Note: the PDK is modified. The flow below ran on ASAP7 with modified .lib files, in which the cells' delays, pin capacitances and power were randomly rescaled. The results are therefore not those of the original ASAP7. The other PDK files (.lef, .gds, wire RC) are unchanged.

`config.mk`:
```
export PLATFORM = asap7
export DESIGN_NAME = scratchpad_access_arbiter
export DESIGN_NICKNAME = d
export VERILOG_FILES = /design/src/rtl/scratchpad_access_arbiter_pkg.sv /design/src/rtl/scratchpad_access_arbiter_starvation_counter.sv /design/src/rtl/scratchpad_access_arbiter.sv
export SDC_FILE = /design/constraint.sdc
export NUM_CORES = 1
export LEC_CHECK = 0
export BC_NLDM_LIB_FILES = /design/modified/asap7sc7p5t_AO_RVT_FF_nldm_211120.lib /design/modified/asap7sc7p5t_INVBUF_RVT_FF_nldm_220122.lib /design/modified/asap7sc7p5t_OA_RVT_FF_nldm_211120.lib /design/modified/asap7sc7p5t_SIMPLE_RVT_FF_nldm_211120.lib /design/modified/asap7sc7p5t_SEQ_RVT_FF_nldm_220123.lib
export BUFFER_PORTS_ARGS = -buffer_cell BUFx2_ASAP7_75t_R
export CORE_MARGIN = 1.2
export CORE_UTILIZATION = 37
export CORNER = BC
export DETAILED_ROUTE_END_ITERATION = 8
export GPL_ROUTABILITY_DRIVEN = 1
export HOLD_SLACK_MARGIN = 8.0
export MAX_ROUTING_LAYER = M5
export PLACE_DENSITY = 0.89
export SLEW_MARGIN = 20
export SYNTH_ARGS = -nofsm -noshare
export SYNTH_HDL_FRONTEND = slang
export SYNTH_HIERARCHICAL = 1
export SYNTH_MINIMUM_KEEP_SIZE = 0
export SYNTH_SLANG_ARGS = --single-unit
```
`constraint.sdc`:
```
# times in ps, capacitances in fF
create_clock -name clock -period 890 [get_ports clock]
set_clock_uncertainty 15 [all_clocks]
set_input_delay 89 -clock clock [delete_from_list [all_inputs] [get_ports clock]]
set_output_delay 89 -clock clock [all_outputs]
set_load 2 [all_outputs]
```
`src/rtl/scratchpad_access_arbiter_pkg.sv`:
```
// Shared scratchpad definitions: access owner encoding and scratchpad geometry.
package scratchpad_access_arbiter_pkg;

    localparam int TIA_SCRATCHPAD_DEPTH      = 256;
    localparam int TIA_SCRATCHPAD_ADDR_WIDTH = $clog2(TIA_SCRATCHPAD_DEPTH);

    typedef enum logic [1:0] {
        OWNER_NONE = 2'd0,
        OWNER_CORE = 2'd1,
        OWNER_HOST = 2'd2
    } owner_t;

endpackage

```
`src/rtl/scratchpad_access_arbiter_starvation_counter.sv`:
```
// Counts consecutive cycles a pending host request was denied; flags when the
// host must be forced a grant.
module scratchpad_starvation_counter
    import scratchpad_access_arbiter_pkg::*;
#(
    parameter int LIMIT = 4
) (
    input  logic clock,
    input  logic reset,
    input  logic clear,
    input  logic incr,
    output logic limit_reached
);

    localparam logic [3:0] LIMIT_C = 4'(LIMIT);

    logic [3:0] starve_count;

    always_ff @(posedge clock) begin
        if (!reset) begin
            starve_count <= '0;
        end else if (clear) begin
            starve_count <= '0;
        end else if (incr && (starve_count != LIMIT_C)) begin
            starve_count <= starve_count + 4'd1;
        end
    end

    assign limit_reached = (starve_count == LIMIT_C);

endmodule

```
`src/rtl/scratchpad_access_arbiter.sv`:
```
// Arbitrates the single-port scratchpad SRAM between core LSW/SSW ops and host
// MMIO, core first, with a starvation guard that forces host progress.
module scratchpad_access_arbiter
    import scratchpad_access_arbiter_pkg::*;
#(
    parameter int WORD_WIDTH        = 32,
    parameter int DEPTH             = TIA_SCRATCHPAD_DEPTH,
    parameter int ADDR_WIDTH        = $clog2(DEPTH),
    parameter int HOST_STARVE_LIMIT = 4
) (
    input  logic                  clock,
    input  logic                  reset,
    input  logic                  enable,

    input  logic                  core_req_valid,
    input  logic                  core_req_write,
    input  logic [ADDR_WIDTH-1:0] core_req_addr,
    input  logic [WORD_WIDTH-1:0] core_req_wdata,
    output logic                  core_resp_valid,
    output logic [WORD_WIDTH-1:0] core_resp_rdata,
    output logic                  core_stall,
    output logic                  core_conflict,

    input  logic                  host_req_valid,
    input  logic                  host_req_write,
    input  logic [ADDR_WIDTH-1:0] host_req_addr,
    input  logic [WORD_WIDTH-1:0] host_req_wdata,
    output logic                  host_req_ready,
    output logic                  host_resp_valid,
    output logic [WORD_WIDTH-1:0] host_resp_rdata,

    output logic                  sram_en,
    output logic                  sram_we,
    output logic [ADDR_WIDTH-1:0] sram_addr,
    output logic [WORD_WIDTH-1:0] sram_wdata,
    input  logic [WORD_WIDTH-1:0] sram_rdata
);

    owner_t inflight;
    owner_t inflight_next;
    owner_t grant;
    logic   core_elig;
    logic   starve_limit;
    logic   starve_incr;
    logic   starve_clear;

    always_ff @(posedge clock) begin
        if (!reset) begin
            inflight <= OWNER_NONE;
        end else begin
            inflight <= inflight_next;
        end
    end

    // Stage p0: grant decision and SRAM drive in the request cycle.
    always_comb begin
        core_elig = core_req_valid && (inflight != OWNER_CORE);
        grant     = OWNER_NONE;
        if (enable && reset) begin
            if (host_req_valid && (!core_elig || starve_limit)) begin
                grant = OWNER_HOST;
            end else if (core_elig) begin
                grant = OWNER_CORE;
            end
        end
    end

    always_comb begin
        sram_en       = 1'b0;
        sram_we       = 1'b0;
        sram_addr     = '0;
        sram_wdata    = '0;
        inflight_next = OWNER_NONE;
        case (grant)
            OWNER_CORE: begin
                sram_en    = 1'b1;
                sram_we    = core_req_write;
                sram_addr  = core_req_addr;
                sram_wdata = core_req_wdata;
                if (!core_req_write) begin
                    inflight_next = OWNER_CORE;
                end
            end
            OWNER_HOST: begin
                sram_en    = 1'b1;
                sram_we    = host_req_write;
                sram_addr  = host_req_addr;
                sram_wdata = host_req_wdata;
                if (!host_req_write) begin
                    inflight_next = OWNER_HOST;
                end
            end
            default: begin
                sram_en = 1'b0;
            end
        endcase
    end

    assign host_req_ready = (grant == OWNER_HOST);
    assign core_conflict  = core_elig && (grant == OWNER_HOST);
    // A returning core read releases the stall even though nothing is granted.
    assign core_stall     = core_req_valid
                          && !((grant == OWNER_CORE) && core_req_write)
                          && (inflight != OWNER_CORE);

    // Stage p1: read data returns one cycle after the grant; reset discards it.
    assign core_resp_valid = reset && (inflight == OWNER_CORE);
    assign core_resp_rdata = core_resp_valid ? sram_rdata : '0;
    assign host_resp_valid = reset && (inflight == OWNER_HOST);
    assign host_resp_rdata = host_resp_valid ? sram_rdata : '0;

    assign starve_clear = (grant == OWNER_HOST);
    assign starve_incr  = host_req_valid && enable && (grant != OWNER_HOST);

    scratchpad_starvation_counter #(
        .LIMIT (HOST_STARVE_LIMIT)
    ) u_starve (
        .clock         (clock),
        .reset         (reset),
        .clear         (starve_clear),
        .incr          (starve_incr),
        .limit_reached (starve_limit)
    );

endmodule

```
`asap7_excerpts/config.mk`:
```
# Excerpt of asap7/config.mk
# A value set with ?= is a default, which the design's own settings replace.
export DONT_USE_CELLS          = *x1p*_ASAP7* *xp*_ASAP7*
export DONT_USE_CELLS          += SDF* ICG*
export IO_PLACER_H             ?= M4
export IO_PLACER_V             ?= M5
export PLACE_DENSITY ?= 0.60
export MIN_ROUTING_LAYER       ?= M2
export MIN_CLK_ROUTING_LAYER   ?= M4
export MAX_ROUTING_LAYER       ?= M7
```
`asap7_excerpts/tech.lef`:
```
# Excerpt of asap7/lef/asap7_tech_1x_201209.lef
LAYER M1
  TYPE ROUTING ;
  DIRECTION VERTICAL ;
  PITCH 0.036 ;
  WIDTH 0.018 ;
END M1
LAYER M2
  TYPE ROUTING ;
  DIRECTION HORIZONTAL ;
  WIDTH 0.018 ;
  PITCH 0.045 0.036 ;
END M2
LAYER M3
  TYPE ROUTING ;
  DIRECTION VERTICAL ;
  PITCH 0.036 ;
  WIDTH 0.018 ;
END M3
LAYER M4
  TYPE ROUTING ;
  DIRECTION HORIZONTAL ;
  PITCH 0.048 ;
  WIDTH 0.024 ;
END M4
LAYER M5
  TYPE ROUTING ;
  DIRECTION VERTICAL ;
  PITCH 0.048 ;
  WIDTH 0.024 ;
END M5
LAYER M6
  TYPE ROUTING ;
  DIRECTION HORIZONTAL ;
  PITCH 0.064 ;
  WIDTH 0.032 ;
END M6
LAYER M7
  TYPE ROUTING ;
  DIRECTION VERTICAL ;
  PITCH 0.064 ;
  WIDTH 0.032 ;
  TYPE ROUTING ;
  DIRECTION VERTICAL ;
END M7
# Excerpt of asap7/lef/asap7sc7p5t_28_R_1x_220121a.lef
SITE asap7sc7p5t
  CLASS CORE ;
  SIZE 0.054 BY 0.270 ;
END asap7sc7p5t
```
`asap7_excerpts/setRC.tcl`:
```
# Excerpt of asap7/setRC.tcl
# kohm/um and fF/um, for estimates until the routed wires are extracted.
set_layer_rc -layer M2 -resistance 4.62311E-02 -capacitance 1.84542E-01
set_layer_rc -layer M3 -resistance 3.63251E-02 -capacitance 1.53955E-01
set_layer_rc -layer M4 -resistance 2.03083E-02 -capacitance 1.89434E-01
set_layer_rc -layer M5 -resistance 1.93005E-02 -capacitance 1.71593E-01
set_layer_rc -layer M6 -resistance 1.18619E-02 -capacitance 1.76146E-01
set_layer_rc -layer M7 -resistance 1.25311E-02 -capacitance 1.47030E-01
set_wire_rc -signal -resistance 3.23151E-02 -capacitance 1.73323E-01
set_wire_rc -clock -resistance 5.13971E-02 -capacitance 1.44549E-01
```
`asap7_excerpts/modified/cells.lib`:
```
/* modified .lib (not the original values) */
/* Excerpt of the modified library that the flow read. It holds, for a selection of cell families,
   the type with the most total area after synthesis (run 1). It also covers part of the worst setup
   path after synthesis (run 1). Some of that path's arcs have their delay table, with only the
   index points near the path's slews and loads. Of an arc's conditions, only those that set its
   delay on the path are kept. The other tables are samples, cut to their first index points. All
   files have the units and conditions of the first. Everything else is left out. */
/* /design/modified/asap7sc7p5t_AO_RVT_FF_nldm_211120.lib (modified) */
library (asap7sc7p5t_AO_RVT_FF_nldm_211120) {
  delay_model : table_lookup;
  capacitive_load_unit (1,ff);
  leakage_power_unit : "1pW";
  time_unit : "1ps";
  voltage_unit : "1V";
  nom_voltage : 0.77;
  lu_table_template (delay_template_7x7_x1) {
    variable_1 : input_net_transition;
    variable_2 : total_output_net_capacitance;
  }
  power_lut_template (power_template_7x7_x1) {
    variable_1 : input_transition_time;
    variable_2 : total_output_net_capacitance;
  }
  cell (AO32x1_ASAP7_75t_R) {
    area : 0.11664;
    leakage_power () {
      value : 180.74;
    }
    pin (Y) {
      direction : output;
      function : "(A1 * A2 * A3) + (B1 * B2)";
      timing () {
        related_pin : "A2";
        timing_sense : positive_unate;
        timing_type : combinational;
        when : "(A1 * A3 * B1 * !B2)";
        cell_fall (delay_template_7x7_x1) {
          index_1 ("10, 20");
          index_2 ("0.72, 1.44, 2.88, 5.76");
          values ( \
            "27.3878, 30.5139, 35.7485, 44.9688", \
            "30.3276, 33.4446, 38.6424, 47.8621" \
          );
        }
      }
      internal_power () {
        related_pin : "B2";
        when : "(!A1 * !A2 * !A3 * B1)";
        rise_power (power_template_7x7_x1) {
          index_1 ("5, 10, 20");
          index_2 ("0.72, 1.44");
          values ( \
            "0.217312, 0.225218", \
            "0.211128, 0.218481", \
            "0.205079, 0.20776" \
          );
        }
      }
    }
    pin (A1) {
      direction : input;
      capacitance : 0.694916;
    }
    pin (A2) {
      direction : input;
      capacitance : 0.587171;
    }
    pin (A3) {
      direction : input;
      capacitance : 0.64681;
    }
    pin (B1) {
      direction : input;
      capacitance : 0.607386;
    }
    pin (B2) {
      direction : input;
      capacitance : 0.553861;
    }
  }
}
/* /design/modified/asap7sc7p5t_INVBUF_RVT_FF_nldm_220122.lib (modified) */
library (asap7sc7p5t_INVBUF_RVT_FF_nldm_211120) {
  lu_table_template (delay_template_7x7_x1) {
    variable_1 : input_net_transition;
    variable_2 : total_output_net_capacitance;
  }
  cell (BUFx2_ASAP7_75t_R) {
    area : 0.0729;
    leakage_power () {
      value : 176.567;
    }
    pin (Y) {
      direction : output;
      function : "A";
    }
    pin (A) {
      direction : input;
      capacitance : 0.623205;
    }
  }
  cell (BUFx3_ASAP7_75t_R) {
    area : 0.08748;
    pin (Y) {
      direction : output;
      function : "A";
      timing () {
        related_pin : "A";
        timing_sense : positive_unate;
        timing_type : combinational;
        cell_fall (delay_template_7x7_x1) {
          index_1 ("20, 40");
          index_2 ("5.76, 11.52, 23.04");
          values ( \
            "25.0113, 30.6899, 41.4074", \
            "30.7137, 36.5041, 47.2725" \
          );
        }
      }
    }
    pin (A) {
      direction : input;
      capacitance : 0.748994;
    }
  }
  cell (INVx1_ASAP7_75t_R) {
    area : 0.04374;
    leakage_power () {
      value : 39.7918;
    }
    pin (Y) {
      direction : output;
      function : "!A";
      timing () {
        related_pin : "A";
        timing_sense : negative_unate;
        timing_type : combinational;
        cell_rise (delay_template_7x7_x1) {
          index_1 ("5, 10, 20");
          index_2 ("1.44, 2.88");
          values ( \
            "8.10032, 12.47", \
            "10.0005, 14.3505", \
            "13.1722, 18.3247" \
          );
        }
      }
    }
    pin (A) {
      direction : input;
      capacitance : 0.724739;
    }
  }
  cell (INVx5_ASAP7_75t_R) {
    area : 0.10206;
    pin (Y) {
      direction : output;
      function : "!A";
      timing () {
        related_pin : "A";
        timing_sense : negative_unate;
        timing_type : combinational;
        cell_fall (delay_template_7x7_x1) {
          index_1 ("40, 80, 160");
          index_2 ("2.88, 5.76, 11.52");
          values ( \
            "9.3487, 13.0488, 18.7141", \
            "11.4351, 16.3572, 23.9932", \
            "13.5439, 20.1441, 30.3396" \
          );
        }
      }
    }
    pin (A) {
      direction : input;
      capacitance : 3.42213;
    }
  }
}
/* /design/modified/asap7sc7p5t_OA_RVT_FF_nldm_211120.lib (modified) */
library (asap7sc7p5t_OA_RVT_FF_nldm_211120) {
  lu_table_template (delay_template_7x7_x1) {
    variable_1 : input_net_transition;
    variable_2 : total_output_net_capacitance;
  }
  cell (OA211x2_ASAP7_75t_R) {
    area : 0.11664;
    leakage_power () {
      value : 140.634;
    }
    pin (Y) {
      direction : output;
      function : "(A1 * B * C) + (A2 * B * C)";
      timing () {
        related_pin : "A1";
        timing_sense : positive_unate;
        timing_type : combinational;
        cell_rise (delay_template_7x7_x1) {
          index_1 ("5, 10");
          index_2 ("1.44, 2.88");
          values ( \
            "20.7141, 23.8005", \
            "22.2332, 25.2172" \
          );
        }
      }
    }
    pin (A1) {
      direction : input;
      capacitance : 0.606106;
    }
    pin (A2) {
      direction : input;
      capacitance : 0.638869;
    }
    pin (B) {
      direction : input;
      capacitance : 0.489459;
    }
    pin (C) {
      direction : input;
      capacitance : 0.500932;
    }
  }
}
/* /design/modified/asap7sc7p5t_SIMPLE_RVT_FF_nldm_211120.lib (modified) */
library (asap7sc7p5t_SIMPLE_RVT_FF_nldm_250407) {
  lu_table_template (delay_template_7x7) {
    variable_1 : input_net_transition;
    variable_2 : total_output_net_capacitance;
  }
  power_lut_template (power_template_7x7) {
    variable_1 : input_transition_time;
    variable_2 : total_output_net_capacitance;
  }
  cell (AND2x2_ASAP7_75t_R) {
    area : 0.08748;
    cell_leakage_power : 101.442;
    leakage_power () {
      value : 101.442;
    }
    pin (Y) {
      direction : output;
      function : "(A * B)";
      timing () {
        related_pin : "A";
        timing_sense : positive_unate;
        timing_type : combinational;
        cell_rise (delay_template_7x7) {
          index_1 ("5, 10, 20");
          index_2 ("1.44, 2.88");
          values ( \
            "19.3509, 22.6644", \
            "20.6426, 23.9529", \
            "22.9477, 26.2755" \
          );
        }
      }
      internal_power () {
        related_pin : "B";
        rise_power (power_template_7x7) {
          index_1 ("5, 10");
          index_2 ("1.44, 2.88, 5.76");
          values ( \
            "0.710293, 0.734012, 0.756842", \
            "0.699553, 0.720286, 0.745426" \
          );
        }
      }
    }
    pin (A) {
      direction : input;
      capacitance : 0.72953;
    }
    pin (B) {
      direction : input;
      capacitance : 0.744344;
    }
  }
  cell (NAND2x1_ASAP7_75t_R) {
    area : 0.08748;
    cell_leakage_power : 102.962;
    leakage_power () {
      value : 102.962;
    }
    pin (Y) {
      direction : output;
      function : "(!A) + (!B)";
    }
    pin (A) {
      direction : input;
      capacitance : 1.1653;
    }
    pin (B) {
      direction : input;
      capacitance : 1.16699;
    }
  }
  cell (NAND2x2_ASAP7_75t_R) {
    area : 0.1458;
    pin (Y) {
      direction : output;
      function : "(!A) + (!B)";
      timing () {
        related_pin : "B";
        timing_sense : negative_unate;
        timing_type : combinational;
        cell_fall (delay_template_7x7) {
          index_1 ("20, 40");
          index_2 ("1.44, 2.88, 5.76, 11.52");
          values ( \
            "9.12001, 12.0283, 16.6411, 24.0122", \
            "10.9066, 14.7923, 20.9203, 30.414" \
          );
        }
      }
    }
    pin (A) {
      direction : input;
      capacitance : 2.26702;
    }
    pin (B) {
      direction : input;
      capacitance : 2.3995;
    }
  }
  cell (NOR2x1_ASAP7_75t_R) {
    area : 0.08748;
    cell_leakage_power : 67.8919;
    leakage_power () {
      value : 67.8919;
    }
    pin (Y) {
      direction : output;
      function : "(!A * !B)";
      timing () {
        related_pin : "A";
        timing_sense : negative_unate;
        timing_type : combinational;
        cell_rise (delay_template_7x7) {
          index_1 ("5, 10, 20");
          index_2 ("0.72, 1.44, 2.88");
          values ( \
            "11.6695, 14.9185, 21.2731", \
            "13.7656, 17.1183, 23.5047", \
            "16.4661, 20.4634, 27.5597" \
          );
        }
      }
    }
    pin (A) {
      direction : input;
      capacitance : 1.07855;
    }
    pin (B) {
      direction : input;
      capacitance : 1.09315;
    }
  }
  cell (OR4x1_ASAP7_75t_R) {
    area : 0.10206;
    cell_leakage_power : 127.02;
    leakage_power () {
      value : 127.02;
    }
    pin (Y) {
      direction : output;
      function : "(A) + (B) + (C) + (D)";
      timing () {
        related_pin : "A";
        timing_sense : positive_unate;
        timing_type : combinational;
        cell_fall (delay_template_7x7) {
          index_1 ("10, 20");
          index_2 ("0.72, 1.44");
          values ( \
            "32.3037, 36.3916", \
            "36.1444, 40.2124" \
          );
        }
      }
    }
    pin (A) {
      direction : input;
      capacitance : 0.854009;
    }
    pin (B) {
      direction : input;
      capacitance : 0.797739;
    }
    pin (C) {
      direction : input;
      capacitance : 0.796034;
    }
    pin (D) {
      direction : input;
      capacitance : 0.819576;
    }
  }
}
/* /design/modified/asap7sc7p5t_SEQ_RVT_FF_nldm_220123.lib (modified) */
library (asap7sc7p5t_SEQ_RVT_FF_nldm_220123) {
  lu_table_template (delay_template_7x7) {
    variable_1 : input_net_transition;
    variable_2 : total_output_net_capacitance;
  }
  power_lut_template (passive_power_template_7x1) {
    variable_1 : input_transition_time;
  }
  cell (DFFHQNx1_ASAP7_75t_R) {
    area : 0.2916;
    leakage_power () {
      value : 242.624;
    }
    pin (QN) {
      direction : output;
      function : "IQN";
      timing () {
        related_pin : "CLK";
        timing_sense : non_unate;
        timing_type : rising_edge;
        cell_rise (delay_template_7x7) {
          index_1 ("5, 10");
          index_2 ("5.76, 11.52");
          values ( \
            "65.0784, 85.1858", \
            "67.0437, 87.1677" \
          );
        }
      }
    }
    pin (CLK) {
      direction : input;
      capacitance : 0.52723;
      internal_power () {
        when : "(!D * !QN)";
        fall_power (passive_power_template_7x1) {
          index_1 ("5, 10");
          values ( \
            "0.715339, 0.709565" \
          );
        }
      }
    }
    pin (D) {
      direction : input;
      capacitance : 0.627563;
    }
    ff (IQN,IQNN) {
      clocked_on : "CLK";
      next_state : "!D";
    }
  }
}
```
Results with the modified .lib:
After elaboration in Yosys (flattened, before gate mapping) --
Cells that the tools add are included.
Operators by class: $add $sub $neg 1, eq/ne operators 8, muxes and demuxes 12, bitwise operators 1, reduce and logical (&&, ||, !) cells 17
Operators by type and width (number):
- 32-bit two-way mux | 2
- 32-bit one-hot mux with 2 select lines | 1
- 8-bit one-hot mux with 2 select lines | 1
- 1-bit logical AND | 12
- 2-bit two-way mux | 3
- 4-bit by 1-bit adder with 4-bit output, second input constant | 1
- 2-bit by 1-bit equality test with 1-bit output, second input constant | 2
- 2-bit equality test, second input constant | 2
- 4-bit by 3-bit equality test with 1-bit output, second input constant | 1
- 4-bit by 3-bit inequality test with 1-bit output, second input constant | 1
- 2-bit one-hot mux with 2 select lines | 1
- 2-bit OR reduction | 2
- 1-bit two-way mux | 3
- 1-bit zero test | 2
- 2-bit by 1-bit inequality test with 1-bit output, second input constant | 1
- 2-bit inequality test, second input constant | 1
- 1-bit one-hot mux with 2 select lines | 1
- 1-bit logical OR | 1
- 1-bit inverter | 1
Word-level totals: bits in registers 6, input bits 119, output and inout bits 111, word-level logic and storage cells 41

Logic depth before layout (Yosys ltp) --
Gate-level depths: netlist (run 1).
depth in word-level cells 12, depth in mapped cells 10

Modules after synthesis --
The synthesis (run 1) kept the hierarchy.
Modules (own cells, without submodules):
- scratchpad_access_arbiter | instances 1, cells an instance 197, area an instance 18.750 um2
- scratchpad_starvation_counter | instances 1, cells an instance 25, area an instance 3.251 um2

Worst setup path before layout (run 1) --
Ideal clock, no wire load.
path kind flip-flop to output port, from register u_starve.starve_count[0], to output sram_wdata[18], arrival time 248.0 ps, required time 786.0 ps, setup slack 538.0 ps, cell stages (with the launch flop) 8, path buffers 1, cells stage by stage DFFHQNx1 INVx5 OR4x1 INVx1 AO211x2 NAND2x2 BUFx3 AO32x1
On the way: longest elaborated chain between the ends 7, elaborated cells on any way between the ends 8, those cells by class eq/ne (3); mux (3); reduce/logical (2)
RTL lines:
- from (decl) | line scratchpad_access_arbiter_starvation_counter.sv:17 | logic [3:0] starve_count;
- from (signal assigned) | line scratchpad_access_arbiter_starvation_counter.sv:25 | starve_count <= starve_count + 4'd1;
- 4-bit by 3-bit equality test with 1-bit output (*) | line scratchpad_access_arbiter_starvation_counter.sv:29 | assign limit_reached = (starve_count == LIMIT_C);
- via starve_limit | line scratchpad_access_arbiter.sv:43 | logic starve_limit;
- 1-bit logical OR (*) | line scratchpad_access_arbiter.sv:60 | if (host_req_valid && (!core_elig || starve_limit)) begin
- 1-bit logical AND (*) | line scratchpad_access_arbiter.sv:60
- 2-bit two-way mux (*) | line scratchpad_access_arbiter.sv:60
- 2-bit two-way mux (*) | line scratchpad_access_arbiter.sv:59 | if (enable && reset) begin
- 2-bit equality test / 2-bit by 1-bit equality test with 1-bit output (equally long branches) | line scratchpad_access_arbiter.sv:74 | case (grant)
- 32-bit one-hot mux with 2 select lines (*) | line scratchpad_access_arbiter.sv:74
- to (decl) | line scratchpad_access_arbiter.sv:35 | output logic [WORD_WIDTH-1:0] sram_wdata,
The timed path passes the listed nets; every way through them passes the cells marked *.

Worst setup path after layout (run 1) --
from register u_starve.starve_count[0], to output sram_wdata[5]
The elaborated chain is that of the path after synthesis.

Use of the excerpt's cells after synthesis (run 1) --
Cells by type:
- AND2x2 | number 68, area of all instances 5.949 um2
- AO32x1 | number 41, area of all instances 4.782 um2
- DFFHQNx1 | number 6, area of all instances 1.750 um2
- BUFx2 | number 19, area of all instances 1.385 um2
- BUFx3 | number 8, area of all instances 0.700 um2
- INVx1 | number 9, area of all instances 0.394 um2
- OA211x2 | number 3, area of all instances 0.350 um2
- OR4x1 | number 2, area of all instances 0.204 um2
- NAND2x1 | number 2, area of all instances 0.175 um2
- NAND2x2 | number 1, area of all instances 0.146 um2
- INVx5 | number 1, area of all instances 0.102 um2
- NOR2x1 | number 1, area of all instances 0.087 um2
- types not in the excerpt (14) | number 61, area of all instances 5.978 um2
- all cells | number 222, area of all instances 22.001 um2

Slew, load and delay along the worst setup path after synthesis (run 1) --
Ideal clock, no wire load.
Launch: path kind flip-flop to output port, clock arrival at the launching flip-flop 0.0 ps
Arcs:
- DFFHQNx1 | timing arc CLK->QN, edge in and out rise->rise, input slew 0.0 ps, output load 6.46 fF, arc delay 65.6 ps
- INVx5 | timing arc A->Y, edge in and out rise->fall, input slew 57.9 ps, output load 5.31 fF, arc delay 13.9 ps
- OR4x1 | timing arc A->Y, edge in and out fall->fall, input slew 18.5 ps, output load 1.21 fF, arc delay 38.3 ps
- INVx1 | timing arc A->Y, edge in and out fall->rise, input slew 18.2 ps, output load 2.35 fF, arc delay 15.8 ps
- AO211x2 | timing arc C->Y, edge in and out rise->rise, input slew 20.7 ps, output load 6.78 fF, arc delay 36.8 ps
- NAND2x2 | timing arc B->Y, edge in and out rise->fall, input slew 32.1 ps, output load 4.74 fF, arc delay 17.3 ps
- BUFx3 | timing arc A->Y, edge in and out fall->fall, input slew 22.8 ps, output load 6.08 fF, arc delay 26.1 ps
- AO32x1 | timing arc A2->Y, edge in and out fall->fall, input slew 16.1 ps, output load 2.00 fF, arc delay 34.3 ps
End of the path: arrival time 248.0 ps, required time 786.0 ps, setup slack 538.0 ps

Results with the modified .lib:
==> flow_summary.yaml, run 1 <==
run_status:
  outcome: "complete, no violations"
layout:
  final_cell_mix: "BUFx2, AND2x2, AND3x1"
  area_growth_pct: 74.82
  diodes: 0
  final_common_cell: "BUFx2"
  fin_cells: 483
  nets: 548
  drive_gt1_share_pct: 74.24
  utilization_pct: 66.35
  fin_area_sq_um: 38.46
logic_synthesis:
  ys.flop_type: "DFFHQNx1"
  ys_seq_elements: 6
  syn_inst: 222
  ys_types: 26
  ys_seq_area_share_pct: 7.952
  synth_area_per_cell_sq_um: 0.09910
  yosys_warnings: 33
  synthesis.area_sq_um: 22.00
  synth_fp_nets: 341
  postSynth.asyncResetShare_pct: 0
sta:
  setup_ws_ps: 370.2
  relSlewSlack_pct: 25.26
  hold_viol: 0
  post-route-min-period_ps: 519.8
  whs_ps: 61.85
  worstMarginPinSlew_ps: 239.2
  rsz0062_at_grt: "no"
  fin_tns_setup_ps: 0
  slew_viol_final: 0
  setup_viol: 0
  fin_crit_sh_pct: 58.41
  fmax_mhz: 1924
setup_path:
  critPathCaptureType: "primary output"
  cp.required_ps: 786
  worstPathArrival_ps: 416
  path_class: "flip-flop to primary output"
  path_max_fanout: 43
  critPathLaunchType: "flip-flop"
power:
  power.leakage_nw: 45.93
  cellPowerDensity_mw_per_mm2: 1506
  p_total_mw: 0.05791
  ir_drop_uv: 412.0
placement:
  place_area_sq_um: 38.24
  routabilityCongestion: 0.6174
  dpl.hpwl_um: 831
  pre_cts_ws_ps: 413.6
  port_buffers: 229
  dp.cells: 480
run:
  maxCapViolations: 0
global_routing:
  grt_overflow: 0
  grt_pass1_wl_um: 1425
  first_global_vias: 3052
  grt_start_max_net_pins: 46
  grt_usage_pct: 13.98
drt:
  drtIter0Drc: 138
  dr.pass1.iters: 4
  ant_nets: 0
  dr_total_vias: 3139
  vias_per_cell: 6.499
  wl_um: 984
  drc: 0
  wire_per_inst_um: 2.037
clock_network:
  cts-hold-fix-buffers: 0
  numCtsBuffers: 3
  post-cts-setup-buffers: 0
  root_buffer: "BUFx2"
  htree_levels: 1
  cts.clk_slew.worst_paths_ps: 12
  ctsResizeCount: 0
  max-clock-path-buffers: 2
  clk_latency_ps: 33
  tritoncts: "built"
  clock-sinks: 6
worst_hold_path:
  hold_path.class: "flip-flop to flip-flop"
floorplanning:
  placeableCoreArea_sq_um: 57.97
  pin_count: 230
  dieArea_sq_um: 102.2
  start_util_pct: 37.95
  die_h_um: 10.11
  die_width_um: 10.11
  rows: 28
## cell families (layout without fill, tap and decap cells)
| group | count (synthesis) | after routing | share of synthesized area, % |
|---|---|---|---|
| simple gates | 126 | 126 | 51.49 |
| buf+inv | 40 | 245 | 12.72 |
| compound gates | 50 | 50 | 27.83 |
| flops | 6 | 6 | 7.952 |
## where the power goes
group	switching, mW	internal, mW
clock network	0.00381	0.00472
logic	0.0174	0.0211
registers	0.000498	0.0103
total	0.0217	0.0361
## Yosys cell counts (2+ instances only)
cell / instances / area [sq um]
AND2x2: 68 / 5.949
AND3x1: 46 / 4.024
AO31x2: 2 / 0.4666
AO32x1: 41 / 4.782
BUFx2: 19 / 1.385
BUFx3: 8 / 0.6998
DFFHQNx1: 6 / 1.750
INVx1: 9 / 0.3937
NAND2x1: 2 / 0.1750
OA211x2: 3 / 0.3499
OA21x2: 2 / 0.2041
OR4x1: 2 / 0.2041
## routing by layer
metal | GRT usage [%] | wire, um | vias up
M1 | - | - | 1230
M2 | 21.67 | 319 | 1466
M3 | 18.46 | 373 | 338
M4 | 6.169 | 174 | 105
M5 | 6.999 | 117 | 0
M6 | - | 0 | 0
M7 | - | 0 | -
## flip-flops by register name, summed over array words and instances, names as in the netlist
register / flops
inflight: 2
u_starve/starve_count: 4
## layout make-up
cell class                 count  area [sq um]
clock buffer                   3        0.2187
multi-input combinational    176         17.45
inverter                      13        0.7144
timing repair buffer         229         16.69
sequential                     6         1.750
tap                           56         1.633
fill                         311         19.51
## worst max-delay path: stages, from the launching register on
cell	delay [ps]
DFFHQNx1	71
INVx5	15
OR4x1	40
INVx1	17
AO211x2	73
NAND2x2	76
AO32x1	53
BUFx2	22
## path summary, 6_finish.rpt
check                                        startpoint                                    end  slack (ps)  cells after the start
hold / removal    u_starve/starve_count[3]$_SDFFE_PP0P_  u_starve/starve_count[3]$_SDFFE_PP0P_          62                      3
setup reg to reg  u_starve/starve_count[0]$_SDFFE_PP0P_  u_starve/starve_count[3]$_SDFFE_PP0P_         438                      9
hold reg to reg   u_starve/starve_count[3]$_SDFFE_PP0P_  u_starve/starve_count[3]$_SDFFE_PP0P_          62                      3
setup / recovery  u_starve/starve_count[0]$_SDFFE_PP0P_                          sram_wdata[5]         370                      7
No activity file was read; power rests on OpenSTA's default activity.
==> run 2: changes to the inputs <==
--- a/config.mk
+++ b/config.mk
@@ -8,13 +8,13 @@
 export BC_NLDM_LIB_FILES = /design/modified/asap7sc7p5t_AO_RVT_FF_nldm_211120.lib /design/modified/asap7sc7p5t_INVBUF_RVT_FF_nldm_220122.lib /design/modified/asap7sc7p5t_OA_RVT_FF_nldm_211120.lib /design/modified/asap7sc7p5t_SIMPLE_RVT_FF_nldm_211120.lib /design/modified/asap7sc7p5t_SEQ_RVT_FF_nldm_220123.lib
 export BUFFER_PORTS_ARGS = -buffer_cell BUFx2_ASAP7_75t_R
 export CORE_MARGIN = 1.2
-export CORE_UTILIZATION = 37
+export CORE_UTILIZATION = 31
 export CORNER = BC
 export DETAILED_ROUTE_END_ITERATION = 8
 export GPL_ROUTABILITY_DRIVEN = 1
 export HOLD_SLACK_MARGIN = 8.0
 export MAX_ROUTING_LAYER = M5
-export PLACE_DENSITY = 0.89
+export PLACE_DENSITY = 0.8
 export SLEW_MARGIN = 20
 export SYNTH_ARGS = -nofsm -noshare
 export SYNTH_HDL_FRONTEND = slang
==> constraint.sdc (replaced) <==
# times in ps, capacitances in fF
create_clock -name clock -period 450 [get_ports clock]
set_clock_uncertainty 15 [all_clocks]
set_input_delay 45 -clock clock [delete_from_list [all_inputs] [get_ports clock]]
set_output_delay 45 -clock clock [all_outputs]
set_load 2 [all_outputs]
Results with the modified .lib:
==> flow_summary.yaml, run 2 (synthesis gave the netlist of run 1 again) <==
setup_path:
  cp.required_ps: 390
  critPathLaunchType: "flip-flop"
  worstPathArrival_ps: 352
  path_class: "flip-flop to primary output"
  path_max_fanout: 42
  critPathCaptureType: "primary output"
clock_network:
  clk_latency_ps: 32
  root_buffer: "BUFx2"
  ctsResizeCount: 0
  cts.clk_slew.worst_paths_ps: 10
  htree_levels: 1
  tritoncts: "built"
  numCtsBuffers: 3
  post-cts-setup-buffers: 0
  cts-hold-fix-buffers: 0
  clock-sinks: 6
  max-clock-path-buffers: 2
run_status:
  outcome: "complete, no violations"
placement:
  port_buffers: 229
  dpl.hpwl_um: 865.9
  routabilityCongestion: 0.6129
sta:
  relSlewSlack_pct: 49.97
  rsz0062_at_grt: "no"
  setup_viol: 0
  fin_tns_setup_ps: 0
  hold_viol: 0
  fin_crit_sh_pct: 91.56
  worstMarginPinSlew_ps: 160.1
  slew_viol_final: 0
  whs_ps: 20.12
  fmax_mhz: 2427
  post-route-min-period_ps: 412.0
drt:
  wl_m4_um: 211
  vias_per_cell: 6.325
  drtIter0Drc: 133
  dr.pass1.iters: 4
  dr_total_vias: 3112
  wl_m2_um: 322
  ant_nets: 0
  drc: 0
  wl_m3_um: 384
  wl_um: 1018
  wire_per_inst_um: 2.069
floorplanning:
  start_util_pct: 32.45
  die_h_um: 10.82
  rows: 30
  placeableCoreArea_sq_um: 67.80
  pin_count: 230
  dieArea_sq_um: 117.2
  die_width_um: 10.82
global_routing:
  first_global_vias: 3148
  grt_overflow: 0
  grt_start_max_net_pins: 44
  grt_usage_pct: 12.73
  grt_pass1_wl_um: 1494
power:
  cellPowerDensity_mw_per_mm2: 2946
  sw_frac_of_total_pct: 37.56
  power.switching_mw: 0.04317
  pwr-share-comb_pct: 66.7
  pwr-share-clk_pct: 14.6
  ir_drop_uv: 721.0
  p_int_mw: 0.07172
  p_total_mw: 0.1149
  power.leakage_nw: 46.74
  seqPwrFrac_pct: 18.6
worst_hold_path:
  hold_path.class: "input pin to flip-flop"
layout:
  final_cell_mix: "BUFx2, AND2x2, AND3x1"
  area_growth_pct: 77.34
  largest-register: "u_starve/starve_count"
  reg_top3: "u_starve/starve_count: 4 flops, inflight: 2 flops"
  drive_gt1_share_pct: 74.54
  nets: 553
  final_common_cell: "BUFx2"
  diodes: 0
  largest_reg_flops: 4
run:
  maxCapViolations: 0
-- run 2: changes by cell type in the layout (fill, tap and decap cells not counted) --
| cell | delta |
|---|---|
| BUFx3 | +5 |
-- run 2: per-stage QoR --
stage	setup WS, ps	cell area, sq um	utilization, %	std cells
floorplan	102.2	22.00	-	222
global route	27.05	39.02	57.55	492
finish	38.00	39.02	57.55	492
CTS	46.68	39.02	57.55	492
detailed placement	75.47	38.80	57.23	489
global placement	80.49	38.80	57.23	489
-- run 2: power groups by stage --
stage	clock network [mW]	registers [mW]	logic, mW
after floorplan	0	0.0219	0.0406
after CTS	0.0170	0.0214	0.0769
after detailed placement	0	0.0220	0.0768
final	0.0168	0.0214	0.0767
after global placement	0	0.0219	0.0763
after global routing	0.0180	0.0214	0.0798
-- run 2: worst paths after layout --
| path | slack [ps] | to | startpoint | cells past startpoint |
|---|---|---|---|---|
| worst min-delay path | 20 | inflight[0]$_SDFF_PN0_ | core_req_write | 3 |
| worst max-delay path | 38 | sram_en | u_starve/starve_count[0]$_SDFFE_PP0P_ | 8 |
| worst min register to register | 62 | u_starve/starve_count[3]$_SDFFE_PP0P_ | u_starve/starve_count[3]$_SDFFE_PP0P_ | 3 |
| worst max register to register | 69 | u_starve/starve_count[3]$_SDFFE_PP0P_ | u_starve/starve_count[0]$_SDFFE_PP0P_ | 9 |
-- run 2: metal layers --
layer  part of all wire, %  up-vias  track usage [%]
M6                       0        0                -
M2                      32     1470            20.01
M3                      38      323            17.29
M7                       0        -                -
M4                      21       79            6.622
M1                       -     1240                -
M5                     9.8        0            4.456
-- run 2: final cells by class --
type / instances / area (sq um)
clock buffer: 3 / 0.2187
inverter: 13 / 0.7144
multi-input combinational: 176 / 17.45
tap: 60 / 1.750
fill: 422 / 28.78
timing repair buffer: 234 / 17.13
sequential: 6 / 1.750
-- run 2: critical path: stages, from the launching register on --
cell	delay (ps)
DFFHQNx1	71
INVx5	15
OR4x1	40
INVx1	17
AO211x2	31
BUFx3	40
AND3x4	44
OR2x2	24
BUFx2	20
